## config.mk

```make
export PLATFORM = asap7
export DESIGN_NAME = riscv_fetch_stage
export DESIGN_NICKNAME = d
export VERILOG_FILES = /design/src/rtl/riscv_core_pkg.sv /design/src/rtl/riscv_fetch_stage_pc_gen.sv /design/src/rtl/riscv_fetch_stage.sv
export SDC_FILE = /design/constraint.sdc
export NUM_CORES = 1
export LEC_CHECK = 0
export BUFFER_PORTS_ARGS = -buffer_cell BUFx4_ASAP7_75t_R
export CORE_ASPECT_RATIO = 1.75
export CORE_UTILIZATION = 40
export CORNER = TC
export DETAILED_ROUTE_END_ITERATION = 6
export GPL_ROUTABILITY_DRIVEN = 0
export PLACE_DENSITY = 0.74
export SETUP_SLACK_MARGIN = 2.0
export SLEW_MARGIN = 25
export SYNTH_ARGS = -nofsm -noshare
export SYNTH_HDL_FRONTEND = slang
export SYNTH_SLANG_ARGS = --single-unit
```

## constraint.sdc

```tcl
# times in ps, capacitances in fF
create_clock -name clk -period 570 [get_ports clk]
set_input_delay 114 -clock clk [delete_from_list [all_inputs] [get_ports clk]]
set_output_delay 114 -clock clk [all_outputs]
set_load 2 [all_outputs]
```

## src/rtl/riscv_core_pkg.sv

```systemverilog
// Shared definitions for the 3-stage RISC-V core: reset vector, NOP encoding,
// the BIOS address-region nibble and the fetch-stage state encoding.
package riscv_core_pkg;

    localparam logic [31:0] RESET_PC_DEFAULT = 32'h4000_0000;
    localparam logic [31:0] NOP_INST         = 32'h0000_0013;
    localparam logic [3:0]  BIOS_REGION      = 4'h4;

    typedef enum logic [1:0] {
        BOOT  = 2'd0,
        RUN   = 2'd1,
        STALL = 2'd2
    } fetch_state_t;

    function automatic logic isBiosAddr(input logic [31:0] addr);
        return addr[31:28] == BIOS_REGION;
    endfunction

endpackage

```

## src/rtl/riscv_fetch_stage_pc_gen.sv

```systemverilog
// PC register, next-PC priority mux and the registered BIOS/IMEM region select
// that lines up with the 1-cycle synchronous memory read.
module riscv_fetch_stage_pc_gen
    import riscv_core_pkg::*;
#(
    parameter logic [31:0] RESET_PC = RESET_PC_DEFAULT
) (
    input  logic        clk,
    input  logic        rst,
    input  logic        i_redirect,
    input  logic [31:0] i_redirectTarget,
    input  logic        i_holdPc,
    output logic [31:0] o_pc,
    output logic [31:0] o_pcNext,
    output logic        o_srcBios
);

    logic [31:0] r_pc;
    logic        r_srcBios;
    logic [31:0] w_pcNext;
    logic [31:0] w_target;

    // Word alignment: the two low target bits never reach the PC.
    assign w_target = i_redirectTarget & 32'hFFFF_FFFC;

    always_comb begin
        w_pcNext = r_pc + 32'd4;
        if (i_redirect) begin
            w_pcNext = w_target;
        end else if (i_holdPc) begin
            w_pcNext = r_pc;
        end
    end

    always_ff @(posedge clk or posedge rst) begin
        if (rst) begin
            r_pc      <= RESET_PC;
            r_srcBios <= 1'b1;
        end else begin
            r_pc      <= w_pcNext;
            r_srcBios <= isBiosAddr(w_pcNext);
        end
    end

    assign o_pc      = r_pc;
    assign o_pcNext  = w_pcNext;
    assign o_srcBios = r_srcBios;

endmodule

```

## src/rtl/riscv_fetch_stage.sv

```systemverilog
// Fetch stage: boot/run/stall sequencing, redirect kill, load-use replay
// register and the delivered-instruction counter.
module riscv_fetch_stage
    import riscv_core_pkg::*;
#(
    parameter logic [31:0] RESET_PC = RESET_PC_DEFAULT,
    parameter int          BIOS_AW  = 12,
    parameter int          IMEM_AW  = 14,
    parameter logic [31:0] NOP      = NOP_INST
) (
    input  logic               clk,
    input  logic               rst,
    input  logic               redirect,
    input  logic [31:0]        redirect_target,
    input  logic               hold,
    output logic [BIOS_AW-1:0] bios_addr,
    input  logic [31:0]        bios_dout,
    output logic [IMEM_AW-1:0] imem_addr,
    input  logic [31:0]        imem_dout,
    output logic [31:0]        pc_fetch,
    output logic [31:0]        inst_fetch,
    output logic               inst_valid,
    output logic               flush,
    output logic [31:0]        fetch_count
);

    fetch_state_t r_state;
    fetch_state_t w_stateNext;
    logic [31:0]  r_holdInst;
    logic [31:0]  r_fetchCount;
    logic [31:0]  w_pc;
    logic [31:0]  w_pcNext;
    logic         w_srcBios;
    logic [31:0]  w_instRaw;
    logic [31:0]  w_inst;
    logic         w_valid;
    logic         w_holdPc;
    logic         w_runHold;
    logic         w_captureHold;
    logic         w_countEn;

    // Hold only matters in RUN; decode never holds twice in a row.
    assign w_runHold     = (r_state == RUN) && hold;
    assign w_holdPc      = (r_state == BOOT) || w_runHold;
    assign w_captureHold = w_runHold && !redirect;
    assign w_countEn     = w_valid && !w_runHold;

    riscv_fetch_stage_pc_gen #(
        .RESET_PC(RESET_PC)
    ) u_pcGen (
        .clk             (clk),
        .rst             (rst),
        .i_redirect      (redirect),
        .i_redirectTarget(redirect_target),
        .i_holdPc        (w_holdPc),
        .o_pc            (w_pc),
        .o_pcNext        (w_pcNext),
        .o_srcBios       (w_srcBios)
    );

    assign w_instRaw = w_srcBios ? bios_dout : imem_dout;

    always_comb begin
        w_stateNext = r_state;
        w_inst      = NOP;
        w_valid     = 1'b0;
        case (r_state)
            BOOT: begin
                w_stateNext = RUN;
            end
            RUN: begin
                w_inst  = w_instRaw;
                w_valid = 1'b1;
                if (hold) begin
                    w_stateNext = STALL;
                end
            end
            STALL: begin
                w_inst      = r_holdInst;
                w_valid     = 1'b1;
                w_stateNext = RUN;
            end
            default: begin
                w_stateNext = BOOT;
            end
        endcase
        // A resolved branch kills whatever fetch is showing this cycle.
        if (redirect) begin
            w_stateNext = RUN;
            w_inst      = NOP;
            w_valid     = 1'b0;
        end
    end

    always_ff @(posedge clk or posedge rst) begin
        if (rst) begin
            r_state      <= BOOT;
            r_holdInst   <= NOP;
            r_fetchCount <= 32'd0;
        end else begin
            r_state <= w_stateNext;
            if (w_captureHold) begin
                r_holdInst <= w_instRaw;
            end
            if (w_countEn) begin
                r_fetchCount <= r_fetchCount + 32'd1;
            end
        end
    end

    assign bios_addr   = w_pcNext[BIOS_AW+1:2];
    assign imem_addr   = w_pcNext[IMEM_AW+1:2];
    assign pc_fetch    = w_pc;
    assign inst_fetch  = w_inst;
    assign inst_valid  = w_valid;
    assign flush       = redirect;
    assign fetch_count = r_fetchCount;

endmodule

```

==> results of run 1 <==
-- path summary, 6_finish.rpt --
check / end / from / cells after the start / slack, ps
min in group asynchronous: r_holdInst[23]$_DFFE_PP0P_ / rst / 2 / 79
worst max-delay path: inst_fetch[0] / u_pcGen.o_srcBios$_DFF_PP1_ / 6 / 49
max in group asynchronous: u_pcGen.o_pc[19]$_DFFE_PP0P_ / rst / 3 / 364
worst min-delay path: fetch_count[19]$_DFFE_PP0P_ / fetch_count[19]$_DFFE_PP0P_ / 1 / 62
worst min register to register: fetch_count[19]$_DFFE_PP0P_ / fetch_count[19]$_DFFE_PP0P_ / 1 / 62
worst max register to register: u_pcGen.o_pc[22]$_DFFE_PP0P_ / r_state[0]$_DFFE_PP0P_ / 7 / 163
-- kinds of logic (layout without fill, tap and decap cells) --
group	Yosys count	count (layout)	synth area share
AOI/OAI and AO/OA	156	156	0.194
xor gates and xnor gates	38	38	0.0728
buffers and inverters	169	350	0.110
and+or+nand+nor	176	176	0.188
other	2	99	0.00103
DFF	97	97	0.434
-- per-layer routing --
layer,track usage,part of all wire,up-vias
M7,0,0,-
M4,0.0343,0.098,133
M1,-,-,2517
M5,0.0401,0.062,0
M3,0.189,0.52,425
M2,0.171,0.32,3530
M6,0,0,0
-- power breakdown --
group | internal, mW | switching (mW) | leakage, nW | total (mW)
registers | 0.213 | 0.0248 | 17.6 | 0.238
clock network | 0.0412 | 0.0673 | 1.83 | 0.109
logic | 0.121 | 0.0911 | 64.2 | 0.212
-- sequential cells by signal (all words and copies together), names as in the netlist --
| signal | count |
|---|---|
| fetch_count | 32 |
| r_holdInst | 32 |
| u_pcGen.o_pc | 30 |
| r_state | 2 |
| u_pcGen.o_srcBios | 1 |
-- layout make-up --
cell class | count | area share
tap | 140 | 0.0361
clock buffer | 12 | 0.0110
sequential | 97 | 0.325
clock inverter | 4 | 0.00297
timing repair buffer | 227 | 0.204
inverter | 107 | 0.0418
tie | 99 | 0.0383
multi-input combinational | 370 | 0.341
-- worst max-delay path, stage by stage (launching register included) --
cell and delay, ps:
DFFASRHQNx1_ASAP7_75t_R 59, BUFx3_ASAP7_75t_R 42, INVx1_ASAP7_75t_R 98, AO21x1_ASAP7_75t_R 53, OR3x1_ASAP7_75t_R 31, AO21x1_ASAP7_75t_R 21, BUFx4_ASAP7_75t_R 28
-- cells in the final DEF, fill, tap and decap left out, types with 8 or more instances in the layout --
cell type and count:
AO32x1_ASAP7_75t_R 29, AND2x2_ASAP7_75t_R 48, NOR2x1_ASAP7_75t_R 12, DFFASRHQNx1_ASAP7_75t_R 97
OR3x1_ASAP7_75t_R 30, TIEHIx1_ASAP7_75t_R 97, BUFx3_ASAP7_75t_R 8, INVx1_ASAP7_75t_R 105
OR4x1_ASAP7_75t_R 18, AND3x1_ASAP7_75t_R 9, BUFx4_ASAP7_75t_R 228, OR2x2_ASAP7_75t_R 43
OA21x2_ASAP7_75t_R 39, XNOR2x2_ASAP7_75t_R 33, AO21x1_ASAP7_75t_R 60, OAI21x1_ASAP7_75t_R 15
==> results.txt, run 1 <==
----------------------------------------------------
[Logic synthesis]
  Commonest cells in the synthesized netlist ... INVx1_ASAP7_75t_R, DFFASRHQNx1_ASAP7_75t_R, AO21x1_ASAP7_75t_R
  Mapped Area ... approximately 85 sq um
  Post-synth top flop ... DFFASRHQNx1_ASAP7_75t_R
  Post-synthesis register bit count ... 97
  Most frequently used cell type in the post-synthesis netlist ... INVx1_ASAP7_75t_R
  Async set-or-reset flop fraction in the synthesized netlist ... 1.00
  Synthesized netlist cell count ... ~640
  Per-instance average area after synthesis ... about 0.13 sq um
  Synth area leaders ... DFFASRHQNx1_ASAP7_75t_R, XNOR2x2_ASAP7_75t_R, AO21x1_ASAP7_75t_R
  Share of the synthesized area in the top cell type ... 0.434
  Synth Warn # ... 1
  Number of library cell types mapped by synthesis ... 32
  Leading area contributor after synthesis ... DFFASRHQNx1_ASAP7_75t_R
  Share of the yosys chip area belonging to registers ... 0.434

[Pwr]
  Total Power ... 0.559 mW
  Pwr dens ... 4950 nW/um^2
  Leakage power summed over all cells ... roughly 84 nW
  Max rail drop VDD ... around 0.0018 V

[Clock tree]
  Post-cts repair resize count ... 0
  Post-CTS Setup Repair Bufs ... 0
  TritonCTS clock tree ... built
  Number of buffers inserted by hold repair at cts ... 0
  Worst skew pair latency ... between 60 and 70 ps
  CTS clock-pin slew for the worst setup and hold paths ... about 31 ps
  Sink Count ... a little under 100
  Root Buffer Master ... BUFx4_ASAP7_75t_R
  Maximum number of buffers from clock root to sink ... 2
  CTS H-tree lvls ... 3
  Number of buffers created by CTS ... 9

[Placement]
  Number of placed instances with taps included ... about 1,000
  Buffers on Ports ... 219
  Worst slack at placement ... approximately 74 ps
  Area after DPL ... 111 sq um
  Placed wire-length estimate after detailed placement ... between 1500 and 2000 um

[STA]
  Tcrit/Tclk final ... 0.915
  Clock period minus final worst setup slack ... ~520 ps
  # setup viols final ... 0
  Slew margin rel. ... 0.283
  Setup TNS after final layout ... 0 ps
  Final clock skew ... ~5.9 ps
  Slew of the pin with the lowest slew margin ... roughly 230 ps
  Final slew viol count ... 0
  Number of endpoints with negative hold slack in the final report ... 0
  Crit path setup slack, layout ... 48.7 ps
  RSZ-0062 raised after global routing ... no
  Max frequency ... 1920 MHz
  Worst hold slack ... between 60 and 70 ps

[Floorplanning]
  Die Span Y ... roughly 21 um
  CORE AREA ... slightly above 200 sq um
  Initial core utilization ... 0.409
  Number of top-level design ports ... 224
  Die width ... between 10 and 15 um
  Overall die area ... about 280 sq um
  Number of rows in the core area ... 70

[Route]
  Routed M3 length ... ~1000 um
  Post-detailed-route via-to-cell ratio ... between 6 and 7
  Routed wire length on M4 ... ~200 um
  Antenna violation net count after detailed routing ... 0
  Vias ... 6,605
  Number of DRC violations after detailed-routing iteration 0 ... 103
  Post-Route WL ... 2000 um
  M2 wire length ... roughly 650 um
  Total DRC errors in the routed layout ... 0
  Post-detailed-route wirelength per cell ... 1.89 um
  First drt pass iteration count ... 3

[Final layout]
  Area added between synthesis and finish ... 33.5%
  Layout fillers ... about 1,100
  Final design utilization ... 0.546
  Footprint of the multi-input gates ... between 30 and 40 sq um
  Nets ... about 1,000
  Number of antenna repair diodes ... 0
  Filler-free cell count of the finished design ... between 1,000 and 1,500
  Sequential cell area ... around 37 sq um
  Finished Cell Area ... 113 sq um
  Ratio of cells with drive above 1 in the final layout ... 0.454

[Worst hold path]
  Worst hold path class ... flip-flop to flip-flop

[Critical path]
  Endpoint type of the worst setup path ... output port
  Highest net fanout along the worst path ... 33
  Critical path launch point type ... flip-flop
  Arrival time at the worst endpoint ... a little over 400 ps
  Start-to-end type of the worst setup path ... flip-flop to output port
  Crit path required time ... about 460 ps

[Global route]
  Global-route usage over all layers ... 0.0892
  Number of global-route vias before repair ... 6,425
  Pin count of the biggest net entering global routing ... 53
  GRT overflow ... 0
  Wire length of the first global-routing pass ... 3200 um

[Run status]
  Result of the run ... finished, final reports clean

[Run]
  # Max-Cap Violations ... 0

----------------------------------------------------
Note: power is estimated with default switching activity, not from simulation.
==> run 2: changes to the inputs <==
SYNTH_HIERARCHICAL = 1   (was default)
SYNTH_MINIMUM_KEEP_SIZE = 0   (was default)
==> run 2 against run 1 <==
Against the previous run: register-to-register slack got worse by 9 ps; sequential share of layout area shrank 0.66 points; die area is 2.8% higher; hold slack got worse by 3.0 ps; largest power group unchanged; global-route usage increased by 0.60 points; maximum frequency is 5.7% lower; sequential power is 3% higher; non-clock buffer count grew 11; combinational power is 3% higher; utilization is 0.10 points lower.
==> results.txt, run 2 <==
----------------------------------------------------
[Pwr]
  Leakage power summed over all cells ... just under 90 nW
  Pwr dens ... ~5000 nW/um^2
  Max rail drop VDD ... between 0.002 and 0.003 V

[Logic synthesis]
  Synth area leaders ... DFFASRHQNx1_ASAP7_75t_R, AO21x1_ASAP7_75t_R, OR3x1_ASAP7_75t_R
  Async set-or-reset flop fraction in the synthesized netlist ... 1.00
  Synthesized netlist cell count ... 648
  Mapped Area ... a little under 90 sq um
  Share of the synthesized area in the top cell type ... 0.430
  Leading area contributor after synthesis ... DFFASRHQNx1_ASAP7_75t_R
  Most frequently used cell type in the post-synthesis netlist ... INVx1_ASAP7_75t_R
  Share of the yosys chip area belonging to registers ... 0.430
  Per-instance average area after synthesis ... 0.135 sq um
  Number of library cell types mapped by synthesis ... 41
  Post-synthesis register bit count ... 99
  Post-synth top flop ... DFFASRHQNx1_ASAP7_75t_R
  Commonest cells in the synthesized netlist ... INVx1_ASAP7_75t_R, DFFASRHQNx1_ASAP7_75t_R, AO21x1_ASAP7_75t_R
  Synth Warn # ... 33

[Final layout]
  Nets ... between 1,000 and 1,500
  Most common cell after layout, fill and taps aside ... BUFx4_ASAP7_75t_R
  Area added between synthesis and finish ... 34.8%
  Ratio of cells with drive above 1 in the final layout ... 0.415
  Commonest cells after routing, fill and taps aside ... BUFx4_ASAP7_75t_R, INVx1_ASAP7_75t_R, DFFASRHQNx1_ASAP7_75t_R, TIEHIx1_ASAP7_75t_R, AO21x1_ASAP7_75t_R
  Final design utilization ... 0.545
  Number of antenna repair diodes ... 0

[Clock tree]
  CTS H-tree lvls ... 3
  Number of buffers inserted by hold repair at cts ... 0
  Maximum number of buffers from clock root to sink ... 2
  Sink Count ... 99
  Number of buffers created by CTS ... 9
  Root Buffer Master ... BUFx4_ASAP7_75t_R
  Worst skew pair latency ... around 67 ps
  CTS clock-pin slew for the worst setup and hold paths ... 30 ps
  TritonCTS clock tree ... built

[Critical path]
  Endpoint type of the worst setup path ... output port
  Crit path required time ... between 400 and 500 ps
  Arrival time at the worst endpoint ... around 440 ps
  Highest net fanout along the worst path ... 5
  Critical path launch point type ... flip-flop
  Cells on worst reg2reg path ... 8
  Start-to-end type of the worst setup path ... flip-flop to output port

[STA]
  Clock period minus final worst setup slack ... 553 ps
  Max frequency ... 1810 MHz
  RSZ-0062 raised after global routing ... no
  Tcrit/Tclk final ... 0.970
  Setup TNS after final layout ... 0 ps
  Final slew viol count ... 0
  # setup viols final ... 0
  Slew of the pin with the lowest slew margin ... ~210 ps
  Slew margin rel. ... 0.342
  Final clock skew ... ~4.9 ps
  Number of endpoints with negative hold slack in the final report ... 0

[Global route]
  Pin count of the biggest net entering global routing ... 40
  GRT overflow ... 0
  M2 GRT Util ... 0.174
  Number of global-route vias before repair ... about 6,800
  M3 track utilization from global routing ... 0.206
  Wire length of the first global-routing pass ... approximately 3400 um
  Most used routing layer ... M3
  GR M4 Demand/Resource ... 0.0480
  Global-route usage over all layers ... 0.0952

[Route]
  Antenna violation net count after detailed routing ... 0
  Post-detailed-route wirelength per cell ... between 2 and 2.5 um
  Number of DRC violations after detailed-routing iteration 0 ... around 140
  Post-detailed-route via-to-cell ratio ... 6.54
  Post-Route WL ... between 2000 and 2500 um
  Vias ... 7,131
  Total DRC errors in the routed layout ... 0
  First drt pass iteration count ... 4

[Floorplanning]
  Initial core utilization ... 0.404
  Number of top-level design ports ... between 200 and 250
  CORE AREA ... between 200 and 250 sq um
  Number of rows in the core area ... 72
  Overall die area ... ~280 sq um
  Die width ... roughly 13 um
  Die Span Y ... roughly 22 um

[Worst hold path]
  Worst hold path class ... flip-flop to flip-flop
  Depth of the worst hold-timing path ... 1

[Run status]
  Result of the run ... finished, final reports clean

[Placement]
  Buffers on Ports ... about 220
  Placed wire-length estimate after detailed placement ... around 1700 um

[Run]
  # Max-Cap Violations ... 0

----------------------------------------------------
run 2: cell count changes in the layout (fill, tap and decap cells not counted), sizes merged, moves of 3 or more:
cell,before,now
AND2,48,51
INV,111,115
NAND2,7,4
OR3,30,61
OR5,7,19
NOR2,12,9
BUF,239,251
OR2,43,9
run 2: area by class of cell:
| cell class | count | area, sq um |
|---|---|---|
| Clock buffer | 13 | 1.55 |
| Clock inverter | 3 | 0.233 |
| Fill cell | 1192 | 98.5 |
| Inverter | 112 | 4.94 |
| Multi-Input combinational cell | 383 | 40.8 |
| Sequential cell | 99 | 37.5 |
| Tap cell | 144 | 4.20 |
| Tie cell | 99 | 4.33 |
| Timing Repair Buffer | 238 | 24.2 |
run 2: metal layers:
layer	up-vias	routed length, um
M1	2655	-
M2	3871	705
M3	488	1150
M4	115	259
M5	2	118
M6	0	0
M7	-	0
run 2: through the flow:
step	cells	hold slack (ps)	setup WS, ps	total power, mW	area, sq um
floorplan	745	57.3	51.4	0.384	91.6
global placement	1071	59.9	30.0	0.466	116
detailed placement	1071	60.8	30.3	0.467	116
CTS	1087	56.9	5.35	0.586	117
global route	1091	53.9	1.31	0.603	118
finish	1091	59.2	17.3	0.583	118
run 2: worst paths after layout:
check,startpoint,end,slack (ps)
max in group asynchronous,rst,r_holdInst[15]$_DFFE_PP0P_,348
hold / removal,u_pcGen/o_pc[1]$_DFF_PP0_,u_pcGen/o_pc[1]$_DFF_PP0_,59
setup reg to reg,r_state[0]$_DFFE_PP0P_,u_pcGen/o_srcBios$_DFF_PP1_,154
setup / recovery,r_state[0]$_DFFE_PP0P_,bios_addr[11],17
hold reg to reg,u_pcGen/o_pc[1]$_DFF_PP0_,u_pcGen/o_pc[1]$_DFF_PP0_,59
min in group asynchronous,rst,fetch_count[6]$_DFFE_PP0P_,84
run 2: cell families after synthesis:
group,Yosys count,share of synthesized area
other,2,0.00100
DFF,99,0.430
buffers and inverters,164,0.102
and+or+nand+nor,186,0.200
xor gates and xnor gates,38,0.0719
AOI/OAI and AO/OA,159,0.196
run 2: worst max-delay path, cell delays in order, from the launching register on:
cell and delay (ps):
DFFASRHQNx1_ASAP7_75t_R 77, OA21x2_ASAP7_75t_R 40, OR5x1_ASAP7_75t_R 53, OR3x2_ASAP7_75t_R 45
OR5x1_ASAP7_75t_R 55, OA211x2_ASAP7_75t_R 40, AO21x1_ASAP7_75t_R 28, BUFx4_ASAP7_75t_R 31
run 2: power by group:
group          leakage [nW]  internal, mW  switching [mW]  total [mW]
clock                  2.18        0.0516          0.0694       0.121
sequential             17.9         0.217          0.0268       0.244
combinational          68.7         0.121          0.0969       0.218
run 2: repair_timing:
action                                  in CTS  in global routing
gates resized for setup                      0                  1
endpoints found under the setup margin       0                  2
setup buffers                                0                  2
==> run 3: changes to the inputs <==
CORE_MARGIN = 1.2   (was default)
==> run 3 against run 2 <==
Against the previous run: total power fell by 0.58%; flip-flop and latch count did not move; critical path type unchanged; critical endpoint unchanged; via count decreased by 1.1%; first-iteration DRC count is 6.6% higher; non-clock buffer count is the same; die area up 4.9%; routed wire length up 0.45%; final cell count fell by 0.18%; sequential power about the same; combinational power about the same; sequential share of layout area barely moved.
==> results.txt, run 3 (synthesis results as in run 2) <==
----------------------------------------------------
[STA]
  Slew of the pin with the lowest slew margin ... ~210 ps
  RSZ-0062 raised after global routing ... no
  # setup viols final ... 0
  Slew margin rel. ... 0.342
  Final clock skew ... 5.18 ps
  Max frequency ... between 1500 and 2000 MHz
  Final slew viol count ... 0
  Number of endpoints with negative hold slack in the final report ... 0
  Tcrit/Tclk final ... 0.964
  Clock period minus final worst setup slack ... about 550 ps
  Setup TNS after final layout ... 0 ps

[Route]
  Routed M3 length ... 1140 um
  Antenna violation net count after detailed routing ... 0
  Vias ... roughly 7,000
  First drt pass iteration count ... 5
  Number of DRC violations after detailed-routing iteration 0 ... around 150
  Post-Route WL ... 2240 um
  Post-detailed-route wirelength per cell ... about 2 um
  M2 wire length ... between 700 and 800 um
  Total DRC errors in the routed layout ... 0
  Routed wire length on M4 ... between 200 and 300 um
  Post-detailed-route via-to-cell ratio ... roughly 6.5

[Critical path]
  Arrival time at the worst endpoint ... roughly 440 ps
  Highest net fanout along the worst path ... 5
  Start-to-end type of the worst setup path ... flip-flop to output port
  Crit path required time ... about 460 ps
  Endpoint type of the worst setup path ... output port
  Critical path launch point type ... flip-flop

[Clock tree]
  CTS H-tree lvls ... 3
  Post-cts repair resize count ... 0
  Sink Count ... 99
  TritonCTS clock tree ... built
  Root Buffer Master ... BUFx4_ASAP7_75t_R
  Maximum number of buffers from clock root to sink ... 2
  CTS clock-pin slew for the worst setup and hold paths ... about 31 ps
  Worst skew pair latency ... about 68 ps
  Number of buffers created by CTS ... 9

[Final layout]
  Footprint of the multi-input gates ... 40.8 sq um
  Layout fillers ... about 1,200
  Most common cell after layout, fill and taps aside ... BUFx4_ASAP7_75t_R
  Finished Cell Area ... 118 sq um
  Ratio of cells with drive above 1 in the final layout ... 0.414
  Number of antenna repair diodes ... 0
  Area added between synthesis and finish ... 34.9%
  Sequential cell area ... 37.5 sq um
  Nets ... 1,042
  Commonest cells after routing, fill and taps aside ... BUFx4_ASAP7_75t_R, INVx1_ASAP7_75t_R, DFFASRHQNx1_ASAP7_75t_R, TIEHIx1_ASAP7_75t_R, AO21x1_ASAP7_75t_R

[Floorplanning]
  Die Span Y ... roughly 22 um
  Number of rows in the core area ... 71
  CORE AREA ... about 210 sq um
  Initial core utilization ... 0.410
  Number of top-level design ports ... 224
  Overall die area ... ~300 sq um
  Die width ... roughly 14 um

[Pwr]
  Max rail drop VDD ... a little over 0.003 V
  Leakage power summed over all cells ... ~90 nW
  Total Power ... around 0.58 mW
  Pwr dens ... a little under 5000 nW/um^2

[Run]
  # Max-Cap Violations ... 0

[Global route]
  Pin count of the biggest net entering global routing ... 45
  Wire length of the first global-routing pass ... roughly 3500 um
  GRT overflow ... 0
  Global-route usage over all layers ... 0.0908
  Number of global-route vias before repair ... roughly 6,700

[Placement]
  Placed wire-length estimate after detailed placement ... between 1500 and 2000 um
  Buffers on Ports ... 221
  Area after DPL ... about 120 sq um

[Run status]
  Result of the run ... finished, final reports clean

[Worst hold path]
  Worst hold path class ... flip-flop to flip-flop

----------------------------------------------------
## run 3: what timing repair did
item | 4_1_cts | 5_1_grt
setup endpoints to repair | 0 | 2
hold buffers | 0 | 0
setup buffers | 0 | 3
## run 3: final cells by class
cell class,count,share of cell area
multi-input cells,383,0.346
flip-flops and latches,99,0.318
repair buffers,238,0.205
well taps,142,0.0351
tie cells,99,0.0367
inverters,112,0.0419
clock inverters,6,0.00656
clock buffers,10,0.00952
## run 3: worst paths after layout
kind,endpoint,from,slack [ps],cells past startpoint
worst min-delay path,u_pcGen/o_pc[1]$_DFF_PP0_,u_pcGen/o_pc[1]$_DFF_PP0_,59,1
worst min register to register,u_pcGen/o_pc[1]$_DFF_PP0_,u_pcGen/o_pc[1]$_DFF_PP0_,59,1
min in group asynchronous,u_pcGen/o_pc[7]$_DFF_PP0_,rst,87,2
max in group asynchronous,fetch_count[29]$_DFFE_PP0P_,rst,366,3
worst max-delay path,bios_addr[11],r_state[0]$_DFFE_PP0P_,20,7
worst max register to register,u_pcGen/o_srcBios$_DFF_PP1_,r_state[0]$_DFFE_PP0P_,159,8
## run 3: power breakdown
part | switching [mW] | leakage (nW) | internal, mW
Combinational | 0.0972 | 68.8 | 0.122
Clock | 0.0755 | 2.06 | 0.0418
Sequential | 0.0266 | 17.9 | 0.217
## run 3: metrics by stage
step                std cells  hold WS (ps)  worst slack (ps)  utilization
CTS                      1084          55.6              3.11        0.550
finish                   1089          59.3              20.3        0.553
global route             1089          52.4              1.55        0.553
floorplan                 745          57.3              51.4            -
detailed placement       1068          59.6              29.4        0.541
global placement         1068          60.4              28.8        0.541
## run 3: layer usage
layer / up-vias / global-route usage / share of wire
M1: 2653 / - / -
M2: 3789 / 0.179 / 0.32
M3: 500 / 0.188 / 0.51
M4: 110 / 0.0471 / 0.13
M5: 0 / 0.0300 / 0.040
M6: 0 / 0 / 0
M7: - / 0 / 0
## run 3: worst max-delay path: stages, from the launching register on
cell                     delay (ps)
DFFASRHQNx1_ASAP7_75t_R          75
OA21x2_ASAP7_75t_R               37
OR5x1_ASAP7_75t_R                54
OR3x1_ASAP7_75t_R                45
OR5x1_ASAP7_75t_R                57
OA211x2_ASAP7_75t_R              40
AO21x1_ASAP7_75t_R               28
BUFx4_ASAP7_75t_R                30
